==> config.mk <==
export PLATFORM = ihp-sg13g2
export DESIGN_NAME = fir_seq_ctrl
export DESIGN_NICKNAME = d
export VERILOG_FILES = /design/src/rtl/fir_seq_ctrl.sv
export SDC_FILE = /design/constraint.sdc
export NUM_CORES = 1
export LEC_CHECK = 0
export ABC_CLOCK_PERIOD_IN_PS = 1400
export BUFFER_PORTS_ARGS = -buffer_cell sg13g2_buf_2
export CAP_MARGIN = 15
export CORE_AREA = 18 18 81 84
export DETAILED_ROUTE_END_ITERATION = 12
export DIE_AREA = 0 0 99 102
export HOLD_SLACK_MARGIN = 0.06
export PLACE_DENSITY = 0.92
export SYNTH_ARGS = -nofsm -noshare
export SYNTH_HDL_FRONTEND = slang
export SYNTH_SLANG_ARGS = --single-unit
==> constraint.sdc <==
create_clock -name clock -period 1.4 [get_ports clock]
set_input_delay 0.21 -clock clock [delete_from_list [all_inputs] [get_ports clock]]
set_output_delay 0.21 -clock clock [all_outputs]
set_load 0.01 [all_outputs]
==> src/rtl/fir_seq_ctrl.sv <==
// Sequencer for a single-MAC, time-multiplexed FIR: circular history RAM, coefficient ROM and MAC strobes.
// Optional macro FIR_OVERRUN_EN adds clear_ovr/overrun, a sticky flag for samples offered while not ready.
module fir_seq_ctrl #(
  parameter int TAPS    = 8,
  parameter int ADDR_W  = 3,
  parameter int MAC_LAT = 2
) (
  input  logic              clock,
  input  logic              reset,
  input  logic              valid_in,
  output logic              ready_in,
  input  logic              flush,
  output logic [ADDR_W-1:0] rom_address,
  output logic [ADDR_W-1:0] ram_address,
  output logic              we,
  output logic              zero_sel,
  output logic              en,
  output logic              mac_init,
  output logic              mac_last,
`ifdef FIR_OVERRUN_EN
  input  logic              clear_ovr,
  output logic              overrun,
`endif
  output logic              valid_out
);

  localparam logic [ADDR_W-1:0] LAST_K = ADDR_W'(TAPS - 1);
  localparam logic [ADDR_W-1:0] TAPS_M = ADDR_W'(TAPS);
  localparam logic [ADDR_W-1:0] ONE    = ADDR_W'(1);
  localparam logic [2:0]        LAT_W  = 3'(MAC_LAT);

  typedef enum logic [1:0] {IDLE, ACCUM, DRAIN, FLUSH} state_t;

  state_t            state_q, state_d;
  logic [ADDR_W-1:0] k_q, k_d, wr_ptr_q, wr_ptr_d, k_nxt;
  logic [2:0]        lat_q, lat_d;
  logic              ready_q, ready_d, we_q, we_d, zero_q, zero_d, en_q, en_d;
  logic              init_q, init_d, last_q, last_d, vout_q, vout_d;
  logic [ADDR_W-1:0] rom_q, rom_d, ram_q, ram_d;
`ifdef FIR_OVERRUN_EN
  logic              ovr_q, ovr_d;
`endif

  // (wp - k) mod TAPS; the wrapped sum is always below TAPS, so ADDR_W-bit arithmetic is exact.
  function automatic logic [ADDR_W-1:0] tap_addr(input logic [ADDR_W-1:0] wp,
                                                 input logic [ADDR_W-1:0] k);
    logic [ADDR_W-1:0] res;
    if (wp >= k) begin
      res = wp - k;
    end else begin
      res = wp + TAPS_M - k;
    end
    return res;
  endfunction

  assign k_nxt = k_q + ONE;

  // Next state and the next value of every registered output.
  always_comb begin
    state_d  = state_q;
    k_d      = k_q;
    lat_d    = lat_q;
    wr_ptr_d = wr_ptr_q;
    ready_d  = 1'b0;
    rom_d    = '0;
    ram_d    = '0;
    we_d     = 1'b0;
    zero_d   = 1'b0;
    en_d     = 1'b0;
    init_d   = 1'b0;
    last_d   = 1'b0;
    vout_d   = 1'b0;
    case (state_q)
      IDLE: begin
        if (flush) begin
          state_d = FLUSH;
          k_d     = '0;
          we_d    = 1'b1;
          zero_d  = 1'b1;
        end else if (valid_in && ready_q) begin
          state_d = ACCUM;
          k_d     = '0;
          en_d    = 1'b1;
          we_d    = 1'b1;
          init_d  = 1'b1;
          ram_d   = wr_ptr_q;
        end else begin
          ready_d = 1'b1;
        end
      end
      ACCUM: begin
        if (k_q == LAST_K) begin
          wr_ptr_d = (wr_ptr_q == LAST_K) ? '0 : wr_ptr_q + ONE;
          if (MAC_LAT == 0) begin
            state_d = IDLE;
            vout_d  = 1'b1;
            ready_d = 1'b1;
          end else begin
            state_d = DRAIN;
            lat_d   = 3'd1;
          end
        end else begin
          k_d    = k_nxt;
          en_d   = 1'b1;
          rom_d  = k_nxt;
          ram_d  = tap_addr(wr_ptr_q, k_nxt);
          last_d = (k_nxt == LAST_K);
        end
      end
      DRAIN: begin
        if (lat_q == LAT_W) begin
          state_d = IDLE;
          vout_d  = 1'b1;
          ready_d = 1'b1;
        end else begin
          lat_d = lat_q + 3'd1;
        end
      end
      FLUSH: begin
        if (k_q == LAST_K) begin
          state_d  = IDLE;
          wr_ptr_d = '0;
          ready_d  = 1'b1;
        end else begin
          k_d    = k_nxt;
          we_d   = 1'b1;
          zero_d = 1'b1;
          ram_d  = k_nxt;
        end
      end
      default: begin
        state_d = IDLE;
        ready_d = 1'b1;
      end
    endcase
  end

`ifdef FIR_OVERRUN_EN
  // Sticky overrun: a blocked offer sets it and takes priority over clear.
  always_comb begin
    ovr_d = ovr_q;
    if (valid_in && !ready_q) begin
      ovr_d = 1'b1;
    end else if (clear_ovr) begin
      ovr_d = 1'b0;
    end else begin
      ovr_d = ovr_q;
    end
  end

  // Overrun flag register.
  always_ff @(posedge clock or posedge reset) begin
    if (reset) begin
      ovr_q <= 1'b0;
    end else begin
      ovr_q <= ovr_d;
    end
  end

  assign overrun = ovr_q;
`endif

  // State, counters and registered outputs.
  always_ff @(posedge clock or posedge reset) begin
    if (reset) begin
      state_q  <= IDLE;
      k_q      <= '0;
      lat_q    <= 3'd0;
      wr_ptr_q <= '0;
      ready_q  <= 1'b0;
      rom_q    <= '0;
      ram_q    <= '0;
      we_q     <= 1'b0;
      zero_q   <= 1'b0;
      en_q     <= 1'b0;
      init_q   <= 1'b0;
      last_q   <= 1'b0;
      vout_q   <= 1'b0;
    end else begin
      state_q  <= state_d;
      k_q      <= k_d;
      lat_q    <= lat_d;
      wr_ptr_q <= wr_ptr_d;
      ready_q  <= ready_d;
      rom_q    <= rom_d;
      ram_q    <= ram_d;
      we_q     <= we_d;
      zero_q   <= zero_d;
      en_q     <= en_d;
      init_q   <= init_d;
      last_q   <= last_d;
      vout_q   <= vout_d;
    end
  end

  assign ready_in    = ready_q;
  assign rom_address = rom_q;
  assign ram_address = ram_q;
  assign we          = we_q;
  assign zero_sel    = zero_q;
  assign en          = en_q;
  assign mac_init    = init_q;
  assign mac_last    = last_q;
  assign valid_out   = vout_q;

endmodule

==> ihp-sg13g2_excerpts/config.mk <==
# From ihp-sg13g2/config.mk (excerpt)
# The design's config.mk overrides what is set with ?=.
export DONT_USE_CELLS += \
sg13g2_lgcp_1 \
sg13g2_sighold \
sg13g2_slgcp_1 \
sg13g2_dfrbp_2
export CORE_MARGIN ?= 17.5
export PLACE_DENSITY ?= 0.65
export MIN_ROUTING_LAYER    ?= Metal2
export MAX_ROUTING_LAYER    ?= Metal5
==> ihp-sg13g2_excerpts/tech.lef <==
# From ihp-sg13g2/lef/sg13g2_tech.lef (excerpt)
LAYER Metal2
  TYPE ROUTING ;
  DIRECTION VERTICAL ;
  PITCH 0.48 ;
  WIDTH 0.20 ;
END Metal2
LAYER Metal3
  TYPE ROUTING ;
  DIRECTION HORIZONTAL ;
  PITCH 0.42 ;
  WIDTH 0.20 ;
END Metal3
LAYER Metal4
  TYPE ROUTING ;
  DIRECTION VERTICAL ;
  PITCH 0.48 ;
  WIDTH 0.20 ;
END Metal4
LAYER Metal5
  TYPE ROUTING ;
  DIRECTION HORIZONTAL ;
  PITCH 0.42 ;
  WIDTH 0.20 ;
END Metal5
# From ihp-sg13g2/lef/sg13g2_stdcell.lef (excerpt)
SITE CoreSite
  CLASS CORE ;
  SIZE 0.48 BY 3.78 ;
END CoreSite
==> ihp-sg13g2_excerpts/setRC.tcl <==
# From ihp-sg13g2/setRC.tcl (excerpt)
# Resistance in kohm and capacitance in pF, per um of wire. Final timing uses extracted values instead.
set_layer_rc -layer Metal2 -resistance 2.53519E-03 -capacitance 1.69121E-04
set_layer_rc -layer Metal3 -resistance 1.54329E-03 -capacitance 1.82832E-04
set_layer_rc -layer Metal4 -resistance 6.31424E-04 -capacitance 1.66454E-04
set_layer_rc -layer Metal5 -resistance 6.84051E-04 -capacitance 8.57431E-05
set_wire_rc -signal -resistance 2.07259E-03 -capacitance 1.73072E-04
set_wire_rc -clock -resistance 2.48603E-03 -capacitance 1.44812E-04
==> ihp-sg13g2_excerpts/cells.lib <==
/* Parts of the Liberty data used for synthesis and timing (excerpt, values as in the source). It
   holds, for a selection of cell families, the type with the most instances after synthesis. It
   also covers part of the worst setup path after synthesis. Delay tables are given for some arcs of
   that path, cut to the rows and columns near its slews and loads. Of an arc's conditions, only
   those that set its delay on the path are kept. Everything else is left out. */
/* ihp-sg13g2/lib/sg13g2_stdcell_typ_1p20V_25C.lib */
library (sg13g2_stdcell_typ_1p20V_25C) {
  delay_model : table_lookup;
  capacitive_load_unit (1,pf);
  leakage_power_unit : "1pW";
  time_unit : "1ns";
  voltage_unit : "1V";
  nom_temperature : 25;
  nom_voltage : 1.2;
  operating_conditions (sg13g2_stdcell_typ_1p20V_25C) {
    process : 1;
    temperature : 25;
    voltage : 1.2;
  }
  lu_table_template (TIMING_DELAY_7x7ds1) {
    variable_1 : input_net_transition;
    variable_2 : total_output_net_capacitance;
  }
  cell (sg13g2_a21oi_1) {
    area : 9.072;
    cell_leakage_power : 114.477;
    pin (Y) {
      direction : "output";
      function : "!((A1*A2)+B1)";
    }
    pin (A1) {
      direction : "input";
      capacitance : 0.00301392;
    }
    pin (A2) {
      direction : "input";
      capacitance : 0.00304949;
    }
    pin (B1) {
      direction : "input";
      capacitance : 0.00287829;
    }
  }
  cell (sg13g2_a221oi_1) {
    area : 14.5152;
    pin (Y) {
      direction : "output";
      function : "!((A1*A2)+(B1*B2)+C1)";
      timing () {
        related_pin : "B2";
        timing_sense : negative_unate;
        timing_type : combinational;
        when : "(A1 * !A2 * B1 * !C1)";
        cell_rise (TIMING_DELAY_7x7ds1) {
          index_1 ("0.0186, 0.0966");
          index_2 ("0.001, 0.0234");
          values ( \
            "0.107336, 0.3069", \
            "0.136267, 0.33759" \
          );
        }
      }
    }
    pin (A1) {
      direction : "input";
      capacitance : 0.00296655;
    }
    pin (A2) {
      direction : "input";
      capacitance : 0.00300247;
    }
    pin (B1) {
      direction : "input";
      capacitance : 0.00292453;
    }
    pin (B2) {
      direction : "input";
      capacitance : 0.00302059;
    }
    pin (C1) {
      direction : "input";
      capacitance : 0.0028559;
    }
  }
  cell (sg13g2_buf_16) {
    area : 45.36;
    pin (X) {
      direction : "output";
      function : "A";
      timing () {
        related_pin : "A";
        timing_sense : positive_unate;
        timing_type : combinational;
        cell_rise (TIMING_DELAY_7x7ds1) {
          index_1 ("0.0186, 0.0966");
          index_2 ("0.001, 0.3744, 0.624");
          values ( \
            "0.0559696, 0.129942, 0.174003", \
            "0.09361, 0.168776, 0.212744" \
          );
        }
      }
    }
    pin (A) {
      direction : "input";
      capacitance : 0.0170499;
    }
  }
  cell (sg13g2_dfrbpq_1) {
    area : 48.9888;
    cell_leakage_power : 510.516;
    pin (Q) {
      direction : "output";
      function : "IQ";
      timing () {
        related_pin : "CLK";
        timing_sense : non_unate;
        timing_type : rising_edge;
        cell_rise (TIMING_DELAY_7x7ds1) {
          index_1 ("0.0186, 0.0966");
          index_2 ("0.001, 0.0234");
          values ( \
            "0.156312, 0.221556", \
            "0.193883, 0.259702" \
          );
        }
      }
    }
    pin (CLK) {
      direction : "input";
      capacitance : 0.00276968;
    }
    pin (D) {
      direction : "input";
      capacitance : 0.00141962;
    }
    pin (RESET_B) {
      direction : "input";
      capacitance : 0.00508666;
    }
    ff (IQ,IQN) {
      clear : "RESET_B'";
      clocked_on : "CLK";
      next_state : "D";
    }
  }
  cell (sg13g2_inv_1) {
    area : 5.4432;
    cell_leakage_power : 63.0032;
    pin (Y) {
      direction : "output";
      function : "!(A)";
    }
    pin (A) {
      direction : "input";
      capacitance : 0.00286745;
    }
  }
  cell (sg13g2_nand2_1) {
    area : 7.2576;
    cell_leakage_power : 81.2456;
    pin (Y) {
      direction : "output";
      function : "!(A*B)";
    }
    pin (A) {
      direction : "input";
      capacitance : 0.00288593;
    }
    pin (B) {
      direction : "input";
      capacitance : 0.00297812;
    }
  }
  cell (sg13g2_nand3_1) {
    area : 9.072;
    pin (Y) {
      direction : "output";
      function : "!(A*B*C)";
      timing () {
        related_pin : "B";
        timing_sense : negative_unate;
        timing_type : combinational;
        cell_fall (TIMING_DELAY_7x7ds1) {
          index_1 ("0.0186, 0.0966");
          index_2 ("0.001, 0.0234");
          values ( \
            "0.0533148, 0.188643", \
            "0.0793009, 0.223065" \
          );
        }
      }
    }
    pin (A) {
      direction : "input";
      capacitance : 0.00287977;
    }
    pin (B) {
      direction : "input";
      capacitance : 0.00300949;
    }
    pin (C) {
      direction : "input";
      capacitance : 0.00297917;
    }
  }
  cell (sg13g2_o21ai_1) {
    area : 9.072;
    cell_leakage_power : 126.64;
    pin (Y) {
      direction : "output";
      function : "!((A1+A2)*B1)";
      timing () {
        related_pin : "A1";
        timing_sense : negative_unate;
        timing_type : combinational;
        cell_fall (TIMING_DELAY_7x7ds1) {
          index_1 ("0.0966, 0.174");
          index_2 ("0.001, 0.0234");
          values ( \
            "0.0732122, 0.176555", \
            "0.089886, 0.206298" \
          );
        }
      }
    }
    pin (A1) {
      direction : "input";
      capacitance : 0.00337155;
    }
    pin (A2) {
      direction : "input";
      capacitance : 0.0033406;
    }
    pin (B1) {
      direction : "input";
      capacitance : 0.00320963;
    }
  }
}
## Word-level counts from Yosys, hierarchy flattened

Index checks and enable logic that the tools add are counted.

| storage, ports and cells | value |
|---|---|
| bits of input ports | 4 |
| word-level logic and storage cells | 80 |
| register bits | 24 |

| cells by class | value |
|---|---|
| muxes and demuxes | 40 |
| equality and inequality tests | 13 |
| reduce and logical (&&, ||, !) cells | 10 |
| add/sub/neg operators | 4 |

Operators with widths:

| kind | number |
|---|---|
| 3-bit 2-to-1 mux | 13 |
| 3-bit one-hot mux with 2 select lines | 3 |
| 1-bit 2-to-1 mux | 13 |
| 2-bit 2-to-1 mux | 5 |
| 2-bit inequality test, second input constant | 5 |
| 3-bit by 1-bit adder with 3-bit output, second input constant | 3 |
| 3-bit equality test, second input constant | 3 |
| 3-bit one-hot mux with 3 select lines | 1 |
| 3-bit AND reduction | 3 |
| 2-bit one-hot mux with 4 select lines | 1 |
| 1-bit one-hot mux with 2 select lines | 3 |
| 2-bit nonzero test | 3 |
| 2-bit equality test, second input constant | 2 |
| 4-bit AND reduction | 1 |
| 3-bit by 2-bit equality test with 1-bit output, second input constant | 1 |
| 3-bit inequality test, second input constant | 1 |
| 1-bit one-hot mux with 3 select lines | 1 |
| 3-bit subtractor | 1 |
| 2-bit by 1-bit equality test with 1-bit output, second input constant | 1 |
| 2-bit zero test | 1 |
| 2-bit OR reduction | 1 |
| 1-bit logical AND | 1 |

## Logic depth before layout (Yosys ltp)

| logic depth | value |
|---|---|
| depth in word-level cells | 4 |
| gate-level depth with buffers | 6 |
| depth with buffers taken out | 4 |

## Least setup slack after synthesis

Ideal clock, no wire load.

| timing path | value |
|---|---|
| kind | register to register |
| start | register k_q[0] |
| end | register ram_q[1] (netlist: ram_address[1]) |
| library setup time | 125 ps |
| clock period less this slack | 883 ps |
| setup slack | 517 ps |
| path buffers | 2 |
| arrival | 758 ps |
| cell stages (with the launch flop) | 7 |
| path through | dfrbpq_1 > buf_16 > nand3_1 > buf_4 > nor2b_2 > a221oi_1 > o21ai_1 |

| between the ends | value |
|---|---|
| cells in the longest elaborated chain, start to end | 4 |

RTL lines:

| element | line | source |
|---|---|---|
| start: declaration | 35 | `logic [ADDR_W-1:0] k_q, k_d, wr_ptr_q, wr_ptr_d, k_nxt;` |
| start signal: assignment | 181 | `k_q <= k_d;` |
| 3-bit by 1-bit adder with 3-bit output | 56 | `assign k_nxt = k_q + ONE;` |
| 3-bit subtractor | 49, 51 |  |
| 3-bit 2-to-1 mux | 92 | `if (k_q == LAST_K) begin` |
| 3-bit one-hot mux with 3 select lines (*) | 73 | `case (state_q)` |
| via ram_d[1] | 39 | `logic [ADDR_W-1:0] rom_q, rom_d, ram_q, ram_d;` |
| end signal: assignment | 186 | `ram_q <= ram_d;` |
| end: declaration | 39 |  |

The timed path passes the listed nets; every way through them passes the cells marked *.
A chain may end at the register's enable or synchronous reset.

## Final worst setup path

| timing path | value |
|---|---|
| start | register k_q[0] |
| end | register wr_ptr_q[1] |

| between the ends | value |
|---|---|
| cells in the longest elaborated chain, start to end | 3 |

RTL lines:

| element | line | source |
|---|---|---|
| 3-bit equality test (*) | 92, 120 |  |
| 2-bit inequality test (no source line) | - |  |
| 3-bit AND reduction (no source line) (*) | - |  |
| end signal: assignment | 183 | `wr_ptr_q <= wr_ptr_d;` |
| end: declaration | 35 |  |

Every way passes the cells marked *; elsewhere a longest branch is shown, timed or not.

## Cells and area after synthesis, for the excerpt's cell types

Cells by type:

| cell type | number | area (um^2) |
|---|---|---|
| dfrbpq_1 | 24 | 1,175.7 |
| nand2_1 | 14 | 101.6 |
| a21oi_1 | 12 | 108.9 |
| o21ai_1 | 11 | 99.8 |
| inv_1 | 10 | 54.4 |
| a221oi_1 | 4 | 58.1 |
| nand3_1 | 3 | 27.2 |
| buf_16 | 1 | 45.4 |
| types not in the excerpt (20) | 49 | 558.8 |
| all cells | 128 | 2,229.8 |

## Worst setup path after synthesis, arc by arc

Ideal clock, no wire load.

| launch | value |
|---|---|
| kind | register to register |
| launch clock arrival | 0.0000 ns |

Arcs:

| cell type | timing arc | edges | slew at the input (ns) | load capacitance (pF) | arc delay (ns) |
|---|---|---|---|---|---|
| dfrbpq_1 | CLK->Q | rise->rise | 0.0000 | 0.0173 | 0.1948 |
| buf_16 | A->X | rise->rise | 0.0798 | 0.0344 | 0.0922 |
| nand3_1 | B->Y | rise->fall | 0.0253 | 0.0036 | 0.0710 |
| buf_4 | A->X | fall->fall | 0.0608 | 0.0252 | 0.0996 |
| nor2b_2 | B_N->Y | fall->fall | 0.0353 | 0.0082 | 0.0873 |
| a221oi_1 | B2->Y | fall->rise | 0.0309 | 0.0035 | 0.1339 |
| o21ai_1 | A1->Y | rise->fall | 0.1134 | 0.0014 | 0.0789 |

| end of the path | value |
|---|---|
| arrival | 0.7578 ns |
| data required time | 1.2752 ns |
| setup slack | 0.5174 ns |

==> out/qor.csv <==
stage;metric;value;unit
run_status;outcome;complete, no violations;
detailed_routing;vias;996;
critical_path;startpoint_type;flop;
clock_tree;cts-buffers-inserted;5;
synth;ys_warn_count;1;
timing;hold_violations;0;
clock_tree;cts_buffer_depth;2;
timing;fin_setup_tns;0;ns
timing;period_share;81.3;%
worst_hold_path;hp-class;in -> reg;
die;die_w;99;µm
synth;ys_types;28;
clock_tree;ctsResizeCount;0;
detailed_routing;drtAntennaViolNets;0;
clock_tree;cts_root_buf;buf_2;
pwr;p_leak;115;nW
layout;nFillCells;211;
detailed_routing;viasPerCell;6.55;
timing;setup_viol;0;
clock_tree;clock-sinks;24;
synth;netlist_area;2230;µm²
layout;diodes;0;
detailed_routing;wl_metal4;253;µm
placed_design;gp_congestion;0.436;
placed_design;port_buffers;16;
layout;layout.nets;158;
synth;syn_avg_cell_area;17.4;µm²
critical_path;cp-end-kind;flop;
clock_tree;clkTransAtPathRegs;0.07;ns
clock_tree;hold_buffers;0;
critical_path;worstPathMaxFanout;6;
placed_design;dp_cells;147;
clock_tree;cts_setup_buffers;0;
detailed_routing;drt_wl_total;3760;µm
global_routing;grt_first_pass_wirelength;6370;µm
layout;mostFrequentLayoutCell;dfrbpq_1;
layout;layout-drive-gt1-share;16.4;%
pwr;power_density;1080;nW/µm²
critical_path;critPathRequiredTime;1.48;ns
die;start_util;55.6;%
flow_run;max-cap-violations;0;
placed_design;hpwl;2930;µm
synth;synth_top_area_cell;dfrbpq_1;
critical_path;crit_family;simple AND/OR/NAND/NOR gates;
layout;multiInputGateArea;878;µm²
die;dieArea;10100;µm²
critical_path;critPathSlowestCell;nand4_1;
timing;worst_pin_slew;0.341;ns
timing;period_needed;1.14;ns
clock_tree;clk_latency;0.20;ns
timing;rsz0062_at_grt;no;
synth;syn_nets;132;
timing;drv_fanout;0;
timing;finalMaxSlewViolations;0;
detailed_routing;wl_metal3;1360;µm
die;io_pins;17;
layout;design_area;2360;µm²
synth;synth_area_leaders;dfrbpq_1, a21oi_1, nand2_1;
synth;ys_seq_elements;24;
die;num_tap_cells;0;
critical_path;crit_buf_inv;1;
timing;fmax;0.879;GHz
layout;syn2layout_area_growth;6.02;%
clock_tree;cts_tree;built;
critical_path;slowest_delay;0.34;ns
global_routing;antenna_found_initial;0;
detailed_routing;dr.pass1.iters;4;
timing;slew_headroom;86.4;%
detailed_routing;routedWlPerCell;24.8;µm
global_routing;grt_max_degree;9;
critical_path;crit_type;reg -> reg;
synth;seq_area_frac_synth;52.7;%
die;core_area;4010;µm²
layout;final_util;59.0;%
layout;final_cells;152;
timing;hold_slack;0.210;ns
die;row_count;17;
timing;finalClockSkew;0.0110;ns
global_routing;track_usage;5.84;%
clock_tree;cts_max_level;2;
global_routing;overflow;0;
detailed_routing;wl_metal2;2150;µm
critical_path;worstPathCellList;buf_1, nand4_1, nor3_2, a21oi_1, o21ai_1;
detailed_routing;drc;0;
global_routing;grt_pass1_vias;982;
pwr;peakVddDrop;9.83;mV
layout;seq_area;1180;µm²
synth;synth_top_area_share;52.7;%
die;die_h;102;µm
detailed_routing;drt_iter0_markers;137;
placed_design;dpl-instance-area;2320;µm²
layout;final_cell_mix;dfrbpq_1, buf_2, nand2_1;
critical_path;cp.arrival;1.22;ns
synth;syn_inst;128;
[per-layer routing]
layer / part of all wire (%) / global-route usage, % / vias up
Metal1: - / - / 509
Metal5: 0 / 0 / -
Metal2: 57 / 17.6 / 438
Metal4: 6.7 / 0.141 / 0
Metal3: 36 / 6.80 / 49
[registers in the layout, summed over array words and instances, names as in the netlist]
| signal | flops |
|---|---|
| lat_q | 3 |
| we | 1 |
| ready_in | 1 |
| mac_last | 1 |
| state_q | 2 |
| en | 1 |
| mac_init | 1 |
| wr_ptr_q | 3 |
| rom_address | 3 |
| valid_out | 1 |
| ram_address | 3 |
| zero_sel | 1 |
| k_q | 3 |
[synth_stat cells]
| library cell | count |
|---|---|
| nor3_1 | 4 |
| nor2_1 | 6 |
| a221oi_1 | 4 |
| nand2b_2 | 1 |
| dfrbpq_1 | 24 |
| buf_1 | 2 |
| or2_1 | 3 |
| xnor2_1 | 4 |
| nand4_1 | 3 |
| buf_4 | 1 |
| a22oi_1 | 2 |
| a21o_1 | 1 |
| nand2b_1 | 4 |
| nand2_1 | 14 |
| buf_16 | 1 |
| and3_1 | 1 |
| buf_8 | 2 |
| o21ai_1 | 11 |
| nand3_1 | 3 |
| mux2_1 | 3 |
| a21oi_1 | 12 |
| nor3_2 | 1 |
| inv_1 | 10 |
| and2_1 | 4 |
| xor2_1 | 1 |
| nor2b_1 | 3 |
| nor2b_2 | 2 |
| or3_1 | 1 |
[logic make-up after synthesis]
kind of cell           count (synthesis)  synth area share, %
AO/OA/AOI/OAI                         30                 13.5
multiplexers                           3                 2.44
flip-flops                            24                 52.7
buffers and inverters                 16                 7.89
AND/OR/NAND/NOR                       50                 20.2
XOR/XNOR                               5                 3.25
[where the power goes]
part,internal (mW),total [mW],switching [mW]
clock,0.0715,0.205,0.134
combinational,0.393,0.891,0.498
sequential,1.31,1.47,0.154
total,1.78,2.56,0.786
[metrics by stage]
stage	power [mW]	setup slack (ns)
floorplan	2.18	0.517
global placement	2.30	0.345
detailed placement	2.36	0.283
CTS	2.56	0.268
global route	2.73	0.158
finish	2.56	0.262
[worst min-delay path: cells and delay by family]
| family | cells | cell delay, ns |
|---|---|---|
| buf+inv | 1 | 0.07 |
| simple gates | 2 | 0.09 |
[worst paths after layout]
check / slack, ns / startpoint / endpoint / cells past startpoint
max reg2reg: 0.26 / k_q[0]$_DFFE_PP0P_ / wr_ptr_q[1]$_DFFE_PP0P_ / 5
max: 0.26 / k_q[0]$_DFFE_PP0P_ / wr_ptr_q[1]$_DFFE_PP0P_ / 5
min reg2reg: 0.32 / wr_ptr_q[2]$_DFFE_PP0P_ / wr_ptr_q[2]$_DFFE_PP0P_ / 2
min: 0.21 / flush / zero_sel$_DFF_PP0_ / 3
min in group asynchronous: 0.37 / reset / k_q[1]$_DFFE_PP0P_ / 2
max in group asynchronous: 0.76 / reset / zero_sel$_DFF_PP0_ / 3
[cell type report]
cell class / instances / area share (%)
sequential: 24 / 49.7
multi-input combinational: 88 / 37.1
timing repair buffer: 25 / 8.90
inverter: 10 / 2.30
clock buffer: 5 / 1.92
Power figures use the tool's default switching activity.
